### config.mk
export PLATFORM = ihp-sg13g2
export DESIGN_NAME = if_fetch_stage
export DESIGN_NICKNAME = d
export VERILOG_FILES = /design/src/rtl/if_fetch_stage.sv
export SDC_FILE = /design/constraint.sdc
export NUM_CORES = 1
export LEC_CHECK = 0
export BUFFER_PORTS_ARGS = -buffer_cell sg13g2_buf_2
export CORE_ASPECT_RATIO = 1.4
export CORE_UTILIZATION = 25
export DETAILED_ROUTE_END_ITERATION = 16
export PLACE_DENSITY = 0.44
export SYNTH_ARGS = -nofsm -noshare
export SYNTH_HDL_FRONTEND = slang
export SYNTH_SLANG_ARGS = --single-unit
export TNS_END_PERCENT = 5
### constraint.sdc
create_clock -name Clk -period 2.6 [get_ports Clk]
set_clock_uncertainty 0.1 [all_clocks]
set_input_delay 0.26 -clock Clk [delete_from_list [all_inputs] [get_ports Clk]]
set_output_delay 0.26 -clock Clk [all_outputs]
set_load 0.005 [all_outputs]
### src/rtl/if_fetch_stage.sv
// Instruction-fetch stage: PC register, next-PC select, IF/ID pipeline register
// and a counter of instructions accepted into IF/ID.
module if_fetch_stage #(
  parameter logic [31:0] RESET_PC = 32'h0000_0000,
  parameter logic [31:0] NOP_INST = 32'h0000_0000
) (
  input  logic        Clk,
  input  logic        Rst,
  input  logic        Stall,
  input  logic        BranchTaken,
  input  logic [31:0] BranchTarget,
  input  logic        Jump,
  input  logic [31:0] JumpTarget,
  output logic [31:0] ImemAddr,
  input  logic [31:0] ImemInst,
  output logic [31:0] PC,
  output logic [31:0] IfIdPc4,
  output logic [31:0] IfIdInst,
  output logic        IfIdValid,
  output logic [31:0] FetchCount
);

  logic [31:0] r_pc;
  logic [31:0] r_ifid_pc4;
  logic [31:0] r_ifid_inst;
  logic        r_ifid_valid;
  logic [31:0] r_fetch_count;

  logic        w_redirect;
  logic [31:0] w_pc4;
  logic [31:0] w_target;

  assign w_redirect = BranchTaken | Jump;
  assign w_pc4      = r_pc + 32'd4;
  // Branch beats jump; redirect targets are forced word-aligned.
  assign w_target   = BranchTaken ? {BranchTarget[31:2], 2'b00} : {JumpTarget[31:2], 2'b00};

  always_ff @(posedge Clk) begin
    if (Rst) begin
      r_pc          <= RESET_PC;
      r_ifid_pc4    <= 32'h0;
      r_ifid_inst   <= NOP_INST;
      r_ifid_valid  <= 1'b0;
      r_fetch_count <= 32'h0;
    end else if (w_redirect) begin
      // Flush: the instruction fetched this cycle is squashed, stall is dropped.
      r_pc         <= w_target;
      r_ifid_pc4   <= 32'h0;
      r_ifid_inst  <= NOP_INST;
      r_ifid_valid <= 1'b0;
    end else if (!Stall) begin
      r_pc          <= w_pc4;
      r_ifid_pc4    <= w_pc4;
      r_ifid_inst   <= ImemInst;
      r_ifid_valid  <= 1'b1;
      r_fetch_count <= r_fetch_count + 32'd1;
    end
  end

  assign ImemAddr   = r_pc;
  assign PC         = r_pc;
  assign IfIdPc4    = r_ifid_pc4;
  assign IfIdInst   = r_ifid_inst;
  assign IfIdValid  = r_ifid_valid;
  assign FetchCount = r_fetch_count;

endmodule

==> results.txt, run 1 <==
----------------------------------------------------
[Route]
  Drt total wl ... 37020 um
  Metal3 WL ... 17200 um
  Vias per cell ... approximately 5.3
  Metal4 WL post-DR ... 577 um
  DR iter-0 viols ... 332
  Detailed-route DRC error count ... 0
  Number of search-and-repair iterations in the first detailed-routing pass ... 4
  Wl on Metal2 ... a little under 20000 um
  Wire length per cell after detailed routing ... slightly below 30 um
  Antenna Violating Nets Remaining ... 0
  Routed via count ... between 6000 and 7000

[Synthesis]
  Sequential element share of the synthesized area ... a little under 50%
  Gate count of the mapped netlist ... 808
  Largest cells by area after synthesis ... sg13g2_dfrbpq_1, sg13g2_a21oi_1, sg13g2_nor2_1, sg13g2_buf_1, sg13g2_o21ai_1
  Seq cells post-synth ... 125
  Number of unique standard cell types used by synthesis ... 33
  Average cell area after synthesis ... 15.56 um^2
  Count of warnings emitted by yosys ... 1
  Area share of the largest cell type after synthesis ... 48.70%
  Cell area after synthesis ... between 10000 and 15000 um^2
  Largest area contributor in the netlist ... sg13g2_dfrbpq_1

[Run status]
  Violations in the final reports ... max-fanout violations
  Result of the run ... finished, violations left

[Placement]
  Post-DP HPWL ... around 30000 um
  Gp weighted congestion ... around 0.57
  Cells after DPL ... 1163
  Count of buffers inserted at the top-level ports ... between 200 and 300
  Dpl cell area ... ~16000 um^2

[Critical path]
  Critical Setup Path Class ... reg -> reg
  Required @ worst endpoint ... around 2.8 ns
  Worst endpoint data arrival time ... slightly above 2 ns
  Reg-to-Reg End ... IfIdPc4[20]
  Critical path endpoint category ... flip-flop
  Critical Path Most Common Cell ... sg13g2_nand4_1
  Crit start category ... flip-flop
  Cells along the critical path ... nand4_1 -> nor4_2 -> nand4_1 -> xor2_1 -> a21oi_1
  Max FO, Critical Path ... 8
  Reg2Reg Setup Slack ... roughly 0.7 ns
  Launching element of the worst setup path ... ImemAddr[5]
  Number of gates on the worst path with buffers counted ... 5
  R2R cell count ... 5
  Setup crit end ... IfIdPc4[20]
  Delay-heaviest family, CP ... simple AND/OR/NAND/NOR gates
  Reg2reg start ... ImemAddr[5]
  Slowest cell on the critical path ... sg13g2_nand4_1
  Longest individual stage delay on the worst path ... 0.41 ns
  Buffers & Inverters on Critical Path ... 0

[Global routing]
  Number of antenna violations at the first check in global routing ... 0
  Overall Global Routing Usage ... roughly 7.3%
  Global-route wire length before repair ... 54000 um
  Pin count of the biggest net entering global routing ... 17
  Vias in the first global route ... 7073
  Overflow left after global routing ... 0

[STA]
  Post-Route Setup TNS ... 0 ns
  Post-route fraction of the period consumed by the critical path ... 73.55%
  Final slew viol count ... 0
  Maximum operating frequency ... around 0.52 GHz
  Number of max-fanout violations in the final report ... 1
  Final setup violation count ... 0
  Transition time at the pin with the least slew margin ... 0.4999 ns
  Final critical delay including setup and external delays ... roughly 1.9 ns
  Setup repair after global routing missed its margin ... no
  Worst slew margin relative to its limit ... about four fifths
  Final-report hold violation count ... 0

[Clocking]
  Maximum clock path buffer count ... 3
  Root buffer cell ... sg13g2_buf_8
  # resized after CTS ... 0
  CTS buffer count ... 49
  Clock Latency Late Sink ... ~0.37 ns
  # Post-CTS Setup Buffers ... 0
  Clock transition at the registers of the reported paths ... roughly 0.030 ns
  H-Tree Level Count ... 5
  Clock tree from TritonCTS ... done
  Total clock sinks ... between 100 and 150

[Finish]
  Fin area ... roughly 18000 um^2
  Antenna fix cells ... 0
  Utilization of the core after routing ... 36.00%
  Layout area overhead ... 41.21%
  Top library cells by usage in the layout, fill and taps aside ... sg13g2_buf_2, sg13g2_dfrbpq_1, sg13g2_tiehi
  Most common library cell in the layout ignoring fill and taps ... sg13g2_buf_2
  Final non-filler cell total ... 1258
  Final-stage net count ... around 1400
  Share of cells above drive strength 1 ... around a quarter

[Power]
  Tot Pwr ... roughly 0.0057 W
  P_leak ... between 2000 and 2500 nW
  Pwr per Cell Area ... around 320 nW/um^2
  Maximum ir drop on the vdd rail ... 7809 uV

[Floorplanning]
  IO Count ... 262
  Initial Utilization ... between 20% and 30%
  Die width ... approximately 220 um
  Area of the die ... between 60000 and 70000 um^2
  Core Box Area ... around 49000 um^2
  Standard-cell row count ... ~70
  Vertical die dimension ... around 300 um
  Number of tap instances ... 0

[Flow run]
  Max-cap violations ... 0

[Worst hold path]
  Path class of the lowest-slack min-delay path ... in -> reg

----------------------------------------------------
[synthesized netlist by cell type]
library cell,number
sg13g2_nand4_1,18
sg13g2_buf_2,11
sg13g2_o21ai_1,66
sg13g2_dfrbpq_1,125
sg13g2_nor3_2,1
sg13g2_buf_4,3
sg13g2_a21o_1,5
sg13g2_and4_1,6
sg13g2_tiehi,1
sg13g2_nand3b_1,12
sg13g2_xor2_1,21
sg13g2_nand2b_1,8
sg13g2_nor4_2,3
sg13g2_nor3_1,17
sg13g2_buf_1,86
sg13g2_a21oi_1,92
sg13g2_xnor2_1,32
sg13g2_or3_1,5
sg13g2_nand3_1,24
sg13g2_and2_1,49
sg13g2_nand2_1,49
sg13g2_nor4_1,11
sg13g2_or2_1,5
sg13g2_inv_1,20
sg13g2_buf_8,2
sg13g2_or4_1,3
sg13g2_a22oi_1,10
sg13g2_and3_1,7
sg13g2_nor2_1,87
sg13g2_a221oi_1,7
sg13g2_tielo,1
sg13g2_nor2b_1,11
sg13g2_mux2_1,10
[worst min-delay path: cells and delay by family]
kind | cells | cell delay (ns)
AO/OA/AOI/OAI | 1 | 0.09
buffers and inverters | 1 | 0.06
AND/OR/NAND/NOR | 1 | 0.04
[cell families after synthesis]
kind of cell | Yosys count | share of synthesized area (%)
AOI/OAI and AO/OA | 180 | 13.58
xor gates and xnor gates | 53 | 6.119
buffers and inverters | 122 | 7.345
DFF | 125 | 48.70
muxes | 10 | 1.443
other | 2 | 0.1154
and+or+nand+nor | 316 | 22.70
[layout make-up]
| type | count | area [um^2] |
|---|---|---|
| fill | 3252 | 31570 |
| timing repair buffer | 371 | 3540 |
| clock buffer | 49 | 1504 |
| multi-input combinational | 559 | 5512 |
| tie | 131 | 950.7 |
| sequential | 125 | 6124 |
| clock inverter | 3 | 16.33 |
| inverter | 20 | 108.9 |
[worst min-delay path by stage]
stage          slack (ns)       startpoint  cells after the start      endpoint
4_1_cts             0.004  BranchTarget[2]                      4   ImemAddr[2]
3_3_place_gp         0.19        IfIdValid                      2     IfIdValid
3_5_place_dp         0.19        IfIdValid                      2     IfIdValid
6_report             0.02   JumpTarget[19]                      3  ImemAddr[19]
5_1_grt             0.001   JumpTarget[19]                      3  ImemAddr[19]
2_1_floorplan        0.18      IfIdPc4[29]                      2   IfIdPc4[29]
[metrics by stage]
stage | hold slack [ns] | worst slack (ns)
after floorplan | 0.1805 | 1.115
after global placement | 0.1890 | 0.7171
after detailed placement | 0.1932 | 0.6757
after CTS | 0.004387 | 0.6904
after global routing | 0.001323 | 0.5135
final | 0.01918 | 0.6877
[timing repair]
action | 4_1_cts | 5_1_grt
hold buffers | 43 | 0
endpoints found under the setup margin | 0 | 0
endpoints found under the hold margin | 42 | 0
[where the power goes]
group	internal, W	switching [W]
clock	0.00182	0.000748
sequential	0.00267	0.0000421
combinational	0.000184	0.000203
total	0.00467	0.000994
[registers in the layout (all words and copies together), names as in the netlist]
name        flops
IfIdPc4        30
IfIdValid       1
ImemAddr       30
FetchCount     32
IfIdInst       32
[routing by layer]
layer	global-route usage, %	share of wire, %	up-vias
Metal4	0.05894	1.6	2
Metal1	-	-	3578
Metal3	11.97	46	86
Metal2	17.65	52	3032
Metal5	0	0.032	-
Note: power is estimated with default switching activity, not from simulation.
==> inputs of run 2 (changes only) <==
--- a/config.mk
+++ b/config.mk
@@ -9,7 +9,7 @@
 export CORE_ASPECT_RATIO = 1.4
 export CORE_UTILIZATION = 25
 export DETAILED_ROUTE_END_ITERATION = 16
-export PLACE_DENSITY = 0.44
+export PLACE_DENSITY = 0.45
 export SYNTH_ARGS = -nofsm -noshare
 export SYNTH_HDL_FRONTEND = slang
 export SYNTH_SLANG_ARGS = --single-unit
==> constraint.sdc (replaced) <==
create_clock -name Clk -period 1.55 [get_ports Clk]
set_clock_uncertainty 0.1 [all_clocks]
set_input_delay 0.155 -clock Clk [delete_from_list [all_inputs] [get_ports Clk]]
set_output_delay 0.155 -clock Clk [all_outputs]
set_load 0.005 [all_outputs]
==> run 2 against run 1 <==
Against the previous run:
- the flow still finishes with violations (max-fanout violations)
- non-clock buffer count grew 82
- clock-buffer cell count is the same
- final cell count grew 6.5%
==> results.txt, run 2 (same netlist as run 1, synthesis figures left out) <==
----------------------------------------------------
[Run status]
  Result of the run ... finished, violations left
  Violations in the final reports ... max-fanout violations

[Clocking]
  Clock transition at the registers of the reported paths ... 0.02 ns (about the same)
  CTS buffer count ... 49 (unchanged)
  Root buffer cell ... sg13g2_buf_8
  Maximum clock path buffer count ... 3 (unchanged)
  H-Tree Level Count ... 5 (unchanged)
  Clock tree from TritonCTS ... done
  Clock Latency Late Sink ... 0.37 ns (about the same)
  Total clock sinks ... 125 (unchanged)

[Finish]
  Antenna fix cells ... 0 (unchanged)
  Filler Cells Inserted ... 3230 (-0.68%)
  Final-stage net count ... 1440 (+6.0%)
  Top library cells by usage in the layout, fill and taps aside ... sg13g2_buf_2, sg13g2_dfrbpq_1, sg13g2_tiehi
  Footprint of the flip-flops and latches ... 6124 um^2 (unchanged)
  Area of the multi-input gates ... 5523 um^2 (+0.20%)
  Share of cells above drive strength 1 ... 24.63% (+0.38 points)
  Layout area overhead ... 49.09%
  Most common library cell in the layout ignoring fill and taps ... sg13g2_buf_2

[Critical path]
  Max FO, Critical Path ... 5 (-3)
  Reg2Reg Setup Slack ... 0.1 ns (-0.59 ns)
  Required @ worst endpoint ... 1.68 ns (-1.07 ns)
  Setup crit end ... ImemAddr[24]
  Critical path endpoint category ... flip-flop
  Delay-heaviest family, CP ... simple AND/OR/NAND/NOR gates
  Critical Path Most Common Cell ... sg13g2_or4_1
  Number of gates on the worst path with buffers counted ... 7 (+2)
  Critical Setup Path Class ... reg -> reg
  Slowest cell on the critical path ... sg13g2_or4_1
  Reg2reg start ... ImemAddr[7]
  R2R cell count ... 7 (+2)
  Reg-to-Reg End ... ImemAddr[24]
  Launching element of the worst setup path ... ImemAddr[7]
  Buffers & Inverters on Critical Path ... 2 (+2)
  Cells along the critical path ... nand4_1 -> or4_1 -> buf_4 -> buf_1 -> or4_1 -> a21o_1 -> a221oi_1
  Longest individual stage delay on the worst path ... 0.23 ns (-0.18 ns)
  Worst endpoint data arrival time ... 1.58 ns (-0.48 ns)
  Crit start category ... flip-flop

[Route]
  Routed via count ... 6917 (+3.3%)
  Metal3 WL ... 17070 um (-0.77%)
  Wl on Metal2 ... 19730 um (+2.6%)
  Wire length per cell after detailed routing ... 28.14 um (-4.4%)
  Number of search-and-repair iterations in the first detailed-routing pass ... 4 (unchanged)
  Detailed-route DRC error count ... 0 (unchanged)
  DR iter-0 viols ... 338 (+1.8%)
  Antenna Violating Nets Remaining ... 0 (unchanged)
  Vias per cell ... 5.162 (-3.0%)
  Drt total wl ... 37710 um (+1.9%)
  Metal4 WL post-DR ... 897 um (+55%)

[Global routing]
  Global-route wire length before repair ... 55050 um (+1.9%)
  Pin count of the biggest net entering global routing ... 17 (unchanged)
  Overflow left after global routing ... 0 (unchanged)
  Overall Global Routing Usage ... 7.430% (+0.16 points)
  Number of antenna violations at the first check in global routing ... 0 (unchanged)
  Vias in the first global route ... 7339 (+3.8%)

[Floorplanning]
  IO Count ... 262 (unchanged)
  Area of the die ... 67440 um^2 (unchanged)
  Die width ... 224.5 um (unchanged)
  Initial Utilization ... 25.49% (unchanged)
  Standard-cell row count ... 69 (unchanged)
  Core Box Area ... 49330 um^2 (unchanged)
  Vertical die dimension ... 300.4 um (unchanged)
  Number of tap instances ... 0 (unchanged)

[Placement]
  Count of buffers inserted at the top-level ports ... 251 (unchanged)
  Post-DP HPWL ... 30540 um (+2.9%)
  Gp weighted congestion ... 0.5315 (-6.0%)

[STA]
  Final-report hold violation count ... 0 (unchanged)
  Setup repair after global routing missed its margin ... no
  Final setup violation count ... 0 (unchanged)
  Final slew viol count ... 0 (unchanged)
  Transition time at the pin with the least slew margin ... 0.3061 ns (-0.1938 ns)
  Maximum operating frequency ... 0.6896 GHz (+32%)
  Final critical delay including setup and external delays ... 1.450 ns (-0.4623 ns)
  Post-route fraction of the period consumed by the critical path ... 93.55% (+20 points)
  Worst slew margin relative to its limit ... 87.79% (+7.7 points)
  Post-Route Setup TNS ... 0 ns (unchanged)
  Number of max-fanout violations in the final report ... 1 (unchanged)

[Power]
  Tot Pwr ... 0.009609 W (+69%)
  P_leak ... 2013 nW (-2.5%)
  Relative contribution of combinational cells to total power ... 7.9% (+1.1 points)
  Pwr per Cell Area ... 512.6 nW/um^2 (+61%)
  Proportion of power drawn by flip-flops and latches ... 46.9% (-0.9 points)
  Internal Power ... 0.007909 W (+69%)
  Net Sw Power ... 0.001698 W (+71%)
  Clock Power Share ... 45.1% (-0.3 points)
  Maximum ir drop on the vdd rail ... 30200 uV (+290%)
  Switching part of the total ... 17.67% (+0.15 points)

[Worst hold path]
  Path class of the lowest-slack min-delay path ... in -> reg

[Flow run]
  Max-cap violations ... 0 (unchanged)

----------------------------------------------------
-- run 2: cell count changes in the layout (fill, tap and decap cells not counted) --
cell | previous run | this run
sg13g2_buf_1 | 76 | 103
sg13g2_buf_2 | 252 | 270
sg13g2_buf_4 | 0 | 3
sg13g2_buf_8 | 33 | 36
sg13g2_dlygate4sd3_1 | 43 | 74
sg13g2_nor4_1 | 11 | 10
sg13g2_nor4_2 | 3 | 4
-- run 2: worst min path at each step --
stage                    to  slack, ns              from  cells after the start
2_1_floorplan  ImemAddr[25]       0.16  BranchTarget[25]                      2
3_3_place_gp     IfIdPc4[3]       0.19        IfIdPc4[3]                      2
3_5_place_dp      IfIdValid       0.19         IfIdValid                      2
4_1_cts        ImemAddr[18]      0.001  BranchTarget[18]                      5
5_1_grt        ImemAddr[31]       0.01  BranchTarget[31]                      4
6_report       ImemAddr[31]      0.008  BranchTarget[31]                      4
-- run 2: repair_timing --
action | 4_1_cts | 5_1_grt
setup buffers | 0 | 1
endpoints found under the setup margin | 0 | 12
hold buffers | 73 | 1
resized for setup | 0 | 4
endpoints found under the hold margin | 54 | 1
-- run 2: per-stage QoR --
stage | util, % | std cells | area, um^2 | worst slack [ns] | hold slack (ns)
floorplan | - | 937 | 13510 | 0.08576 | 0.1579
global placement | 32.41 | 1213 | 15990 | 0.07601 | 0.1898
detailed placement | 32.41 | 1213 | 15990 | 0.06505 | 0.1870
CTS | 37.91 | 1338 | 18700 | 0.04156 | 0.001274
global route | 38.00 | 1340 | 18750 | 0.006079 | 0.01496
finish | 38.00 | 1340 | 18750 | 0.09998 | 0.007646
-- run 2: per-layer routing --
layer | up-vias | global-route usage, % | part of all wire [%]
Metal5 | - | 0 | 0.027
Metal4 | 2 | 0.2227 | 2.4
Metal3 | 99 | 12.08 | 45
Metal2 | 3065 | 18.08 | 52
Metal1 | 3751 | - | -
-- run 2: power by group through the flow --
stage	sequential [W]	clock, W	combinational [W]
final	0.00451	0.00434	0.000763
after global routing	0.00452	0.00460	0.000850
after CTS	0.00451	0.00442	0.000770
after detailed placement	0.00455	0	0.000645
after global placement	0.00454	0	0.000643
after floorplan	0.00454	0	0.000325
-- run 2: layout make-up --
cell class,instances,area share (%)
Clock buffer,49,8.024
Timing Repair Buffer,453,24.11
Inverter,20,0.5807
Clock inverter,3,0.08711
Sequential cell,125,32.67
Multi-Input combinational cell,559,29.46
Tie cell,131,5.072
-- run 2: worst register-to-register path, delay by kind of cell, from the launching register on --
family | cells | stage delay [ns]
and+or+nand+nor | 3 | 0.61
AOI/OAI and AO/OA | 2 | 0.23
DFF | 1 | 0.19
buffers and inverters | 2 | 0.18
==> inputs of run 3 (changes only) <==
--- a/config.mk
+++ b/config.mk
@@ -8,8 +8,9 @@
 export BUFFER_PORTS_ARGS = -buffer_cell sg13g2_buf_2
 export CORE_ASPECT_RATIO = 1.4
 export CORE_UTILIZATION = 25
+export CTS_BUF_LIST = sg13g2_buf_2
 export DETAILED_ROUTE_END_ITERATION = 16
-export PLACE_DENSITY = 0.45
+export PLACE_DENSITY = 0.56
 export SYNTH_ARGS = -nofsm -noshare
 export SYNTH_HDL_FRONTEND = slang
 export SYNTH_SLANG_ARGS = --single-unit
==> run 3 against run 2 <==
Against the previous run:
- via count is 4.9% higher
- power is 29% lower
- highest routed layer unchanged
- sequential power hardly changed
- the flow still finishes with violations (max-fanout violations)
- core utilization is 1.1 points lower
- final cell count is 2.7% higher
- setup slack worse by 0.040 ns
==> results.txt, run 3 (same netlist as run 1, synthesis figures left out) <==
----------------------------------------------------
[Finish]
  Share of cells above drive strength 1 ... 23.76% (-0.86 points)
  Layout area overhead ... 44.85%
  Utilization of the core after routing ... 36.92% (-1.1 points)
  Final-stage net count ... 1476 (+2.5%)
  Top library cells by usage in the layout, fill and taps aside ... sg13g2_buf_2, sg13g2_dfrbpq_1, sg13g2_tiehi
  Antenna fix cells ... 0 (unchanged)
  Most common library cell in the layout ignoring fill and taps ... sg13g2_buf_2
  Filler Cells Inserted ... 3246 (+0.50%)
  Fin area ... 18210 um^2 (-2.8%)

[Floorplanning]
  Standard-cell row count ... 69 (unchanged)
  Area of the die ... 67440 um^2 (unchanged)
  Number of tap instances ... 0 (unchanged)
  Vertical die dimension ... 300.4 um (unchanged)
  Core Box Area ... 49330 um^2 (unchanged)
  Die width ... 224.5 um (unchanged)
  Initial Utilization ... 25.49% (unchanged)
  IO Count ... 262 (unchanged)

[STA]
  Transition time at the pin with the least slew margin ... 0.3251 ns (+0.01899 ns)
  Post-route fraction of the period consumed by the critical path ... 96.12% (+2.6 points)
  Maximum operating frequency ... 0.6712 GHz (-2.7%)
  Final setup violation count ... 0 (unchanged)
  Post-route worst hold slack ... 0.03856 ns (+0.03091 ns)
  Setup repair after global routing missed its margin ... yes
  Worst slew margin relative to its limit ... 87.03% (-0.76 points)
  Post-Route Setup TNS ... 0 ns (unchanged)
  Number of max-fanout violations in the final report ... 1 (unchanged)
  Final critical delay including setup and external delays ... 1.490 ns (+0.03988 ns)
  Final slew viol count ... 0 (unchanged)
  Final-report hold violation count ... 0 (unchanged)

[Route]
  Vias per cell ... 5.271 (+2.1%)
  Drt total wl ... 38110 um (+1.0%)
  Detailed-route DRC error count ... 0 (unchanged)
  Wl on Metal2 ... 20550 um (+4.2%)
  DR iter-0 viols ... 359 (+6.2%)
  Metal4 WL post-DR ... 1277 um (+42%)
  Number of search-and-repair iterations in the first detailed-routing pass ... 5 (+1)
  Metal3 WL ... 16270 um (-4.7%)
  Wire length per cell after detailed routing ... 27.69 um (-1.6%)
  Antenna Violating Nets Remaining ... 0 (unchanged)
  Routed via count ... 7253 (+4.9%)

[Run status]
  Result of the run ... finished, violations left
  Violations in the final reports ... max-fanout violations

[Critical path]
  Max FO, Critical Path ... 8 (+3)
  Critical path endpoint category ... flip-flop
  Worst endpoint data arrival time ... 1.70 ns (+0.12 ns)
  Critical Setup Path Class ... reg -> reg
  Required @ worst endpoint ... 1.76 ns (+0.08 ns)
  Crit start category ... flip-flop

[Clocking]
  CTS buffer count ... 49 (unchanged)
  Clock tree from TritonCTS ... done
  Clock Latency Late Sink ... 0.44 ns (+0.07 ns)
  Clock transition at the registers of the reported paths ... 0.05 ns (+0.03 ns)
  Maximum clock path buffer count ... 3 (unchanged)
  Total clock sinks ... 125 (unchanged)
  Root buffer cell ... sg13g2_buf_2
  H-Tree Level Count ... 5 (unchanged)

[Worst hold path]
  Path class of the lowest-slack min-delay path ... in -> reg

[Placement]
  Count of buffers inserted at the top-level ports ... 251 (unchanged)
  Dpl cell area ... 16000 um^2 (about the same)
  Post-DP HPWL ... 30780 um (+0.79%)
  Gp weighted congestion ... 0.5604 (+5.4%)

[Power]
  Tot Pwr ... 0.006791 W (-29%)
  Pwr per Cell Area ... 372.9 nW/um^2 (-27%)
  P_leak ... 2028 nW (+0.76%)
  Maximum ir drop on the vdd rail ... 5619 uV (-81%)

[Global routing]
  Overall Global Routing Usage ... 7.427% (about the same)
  Vias in the first global route ... 7368 (+0.40%)
  Overflow left after global routing ... 0 (unchanged)
  Number of antenna violations at the first check in global routing ... 0 (unchanged)
  Pin count of the biggest net entering global routing ... 17 (unchanged)
  Global-route wire length before repair ... 55530 um (+0.86%)

[Flow run]
  Max-cap violations ... 0 (unchanged)

----------------------------------------------------
[run 3: cell types whose count changed in the layout (fill, tap and decap cells not counted), sizes merged]
cell and change:
buf +9, dlygate4sd3 +27
[run 3: power by group]
part / internal (W) / total [W] / switching [W]
registers: 0.00444 / 0.00448 / 0.0000387
clock network: 0.000626 / 0.00149 / 0.000864
logic: 0.000421 / 0.000824 / 0.000403
total: 0.00548 / 0.00679 / 0.00131
[run 3: path summary, 6_finish.rpt]
check	start	endpoint	slack, ns	depth (start not counted)
setup / recovery	ImemAddr[7]	IfIdPc4[31]	0.06	8
hold / removal	BranchTarget[5]	ImemAddr[5]	0.04	5
setup reg to reg	ImemAddr[7]	IfIdPc4[31]	0.06	8
hold reg to reg	IfIdValid	IfIdValid	0.20	2
[run 3: layout make-up]
class / count / area (um^2) / area share [%]
Clock buffer: 49 / 444.5 / 2.441
Clock inverter: 3 / 16.33 / 0.08966
Inverter: 20 / 108.9 / 0.5977
Multi-Input combinational cell: 559 / 5534 / 30.38
Sequential cell: 125 / 6124 / 33.62
Tie cell: 131 / 950.7 / 5.220
Timing Repair Buffer: 489 / 5035 / 27.65
[run 3: repair_timing]
item | in CTS | in global routing
setup buffers | 2 | 6
pin swaps | 1 | 7
hold buffers | 96 | 5
endpoints found under the hold margin | 64 | 4
cloned | 0 | 0
endpoints found under the setup margin | 6 | 23
resized for setup | 0 | 5
[run 3: per-layer routing]
layer   vias up  global-route usage (%)  part of all wire, %
Metal1     3817                       -                    -
Metal2     3266                   19.35                   54
Metal3      168                   11.21                   43
Metal4        2                 0.06549                  3.4
Metal5        -                       0               0.0026
[run 3: critical path: stages (launching register included)]
cell and delay [ns]:
sg13g2_dfrbpq_1 0.20, sg13g2_nand4_1 0.09, sg13g2_buf_2 0.11, sg13g2_or4_1 0.21, sg13g2_buf_4 0.11, sg13g2_buf_8 0.09
sg13g2_nor4_1 0.20, sg13g2_xnor2_1 0.16, sg13g2_a21oi_1 0.09
[run 3: stage by stage]
step,instances,setup slack [ns]
floorplan,937,0.08576
global placement,1215,0.01438
detailed placement,1215,-0.0001041
CTS,1365,0.01512
global route,1376,-0.01225
finish,1376,0.06010
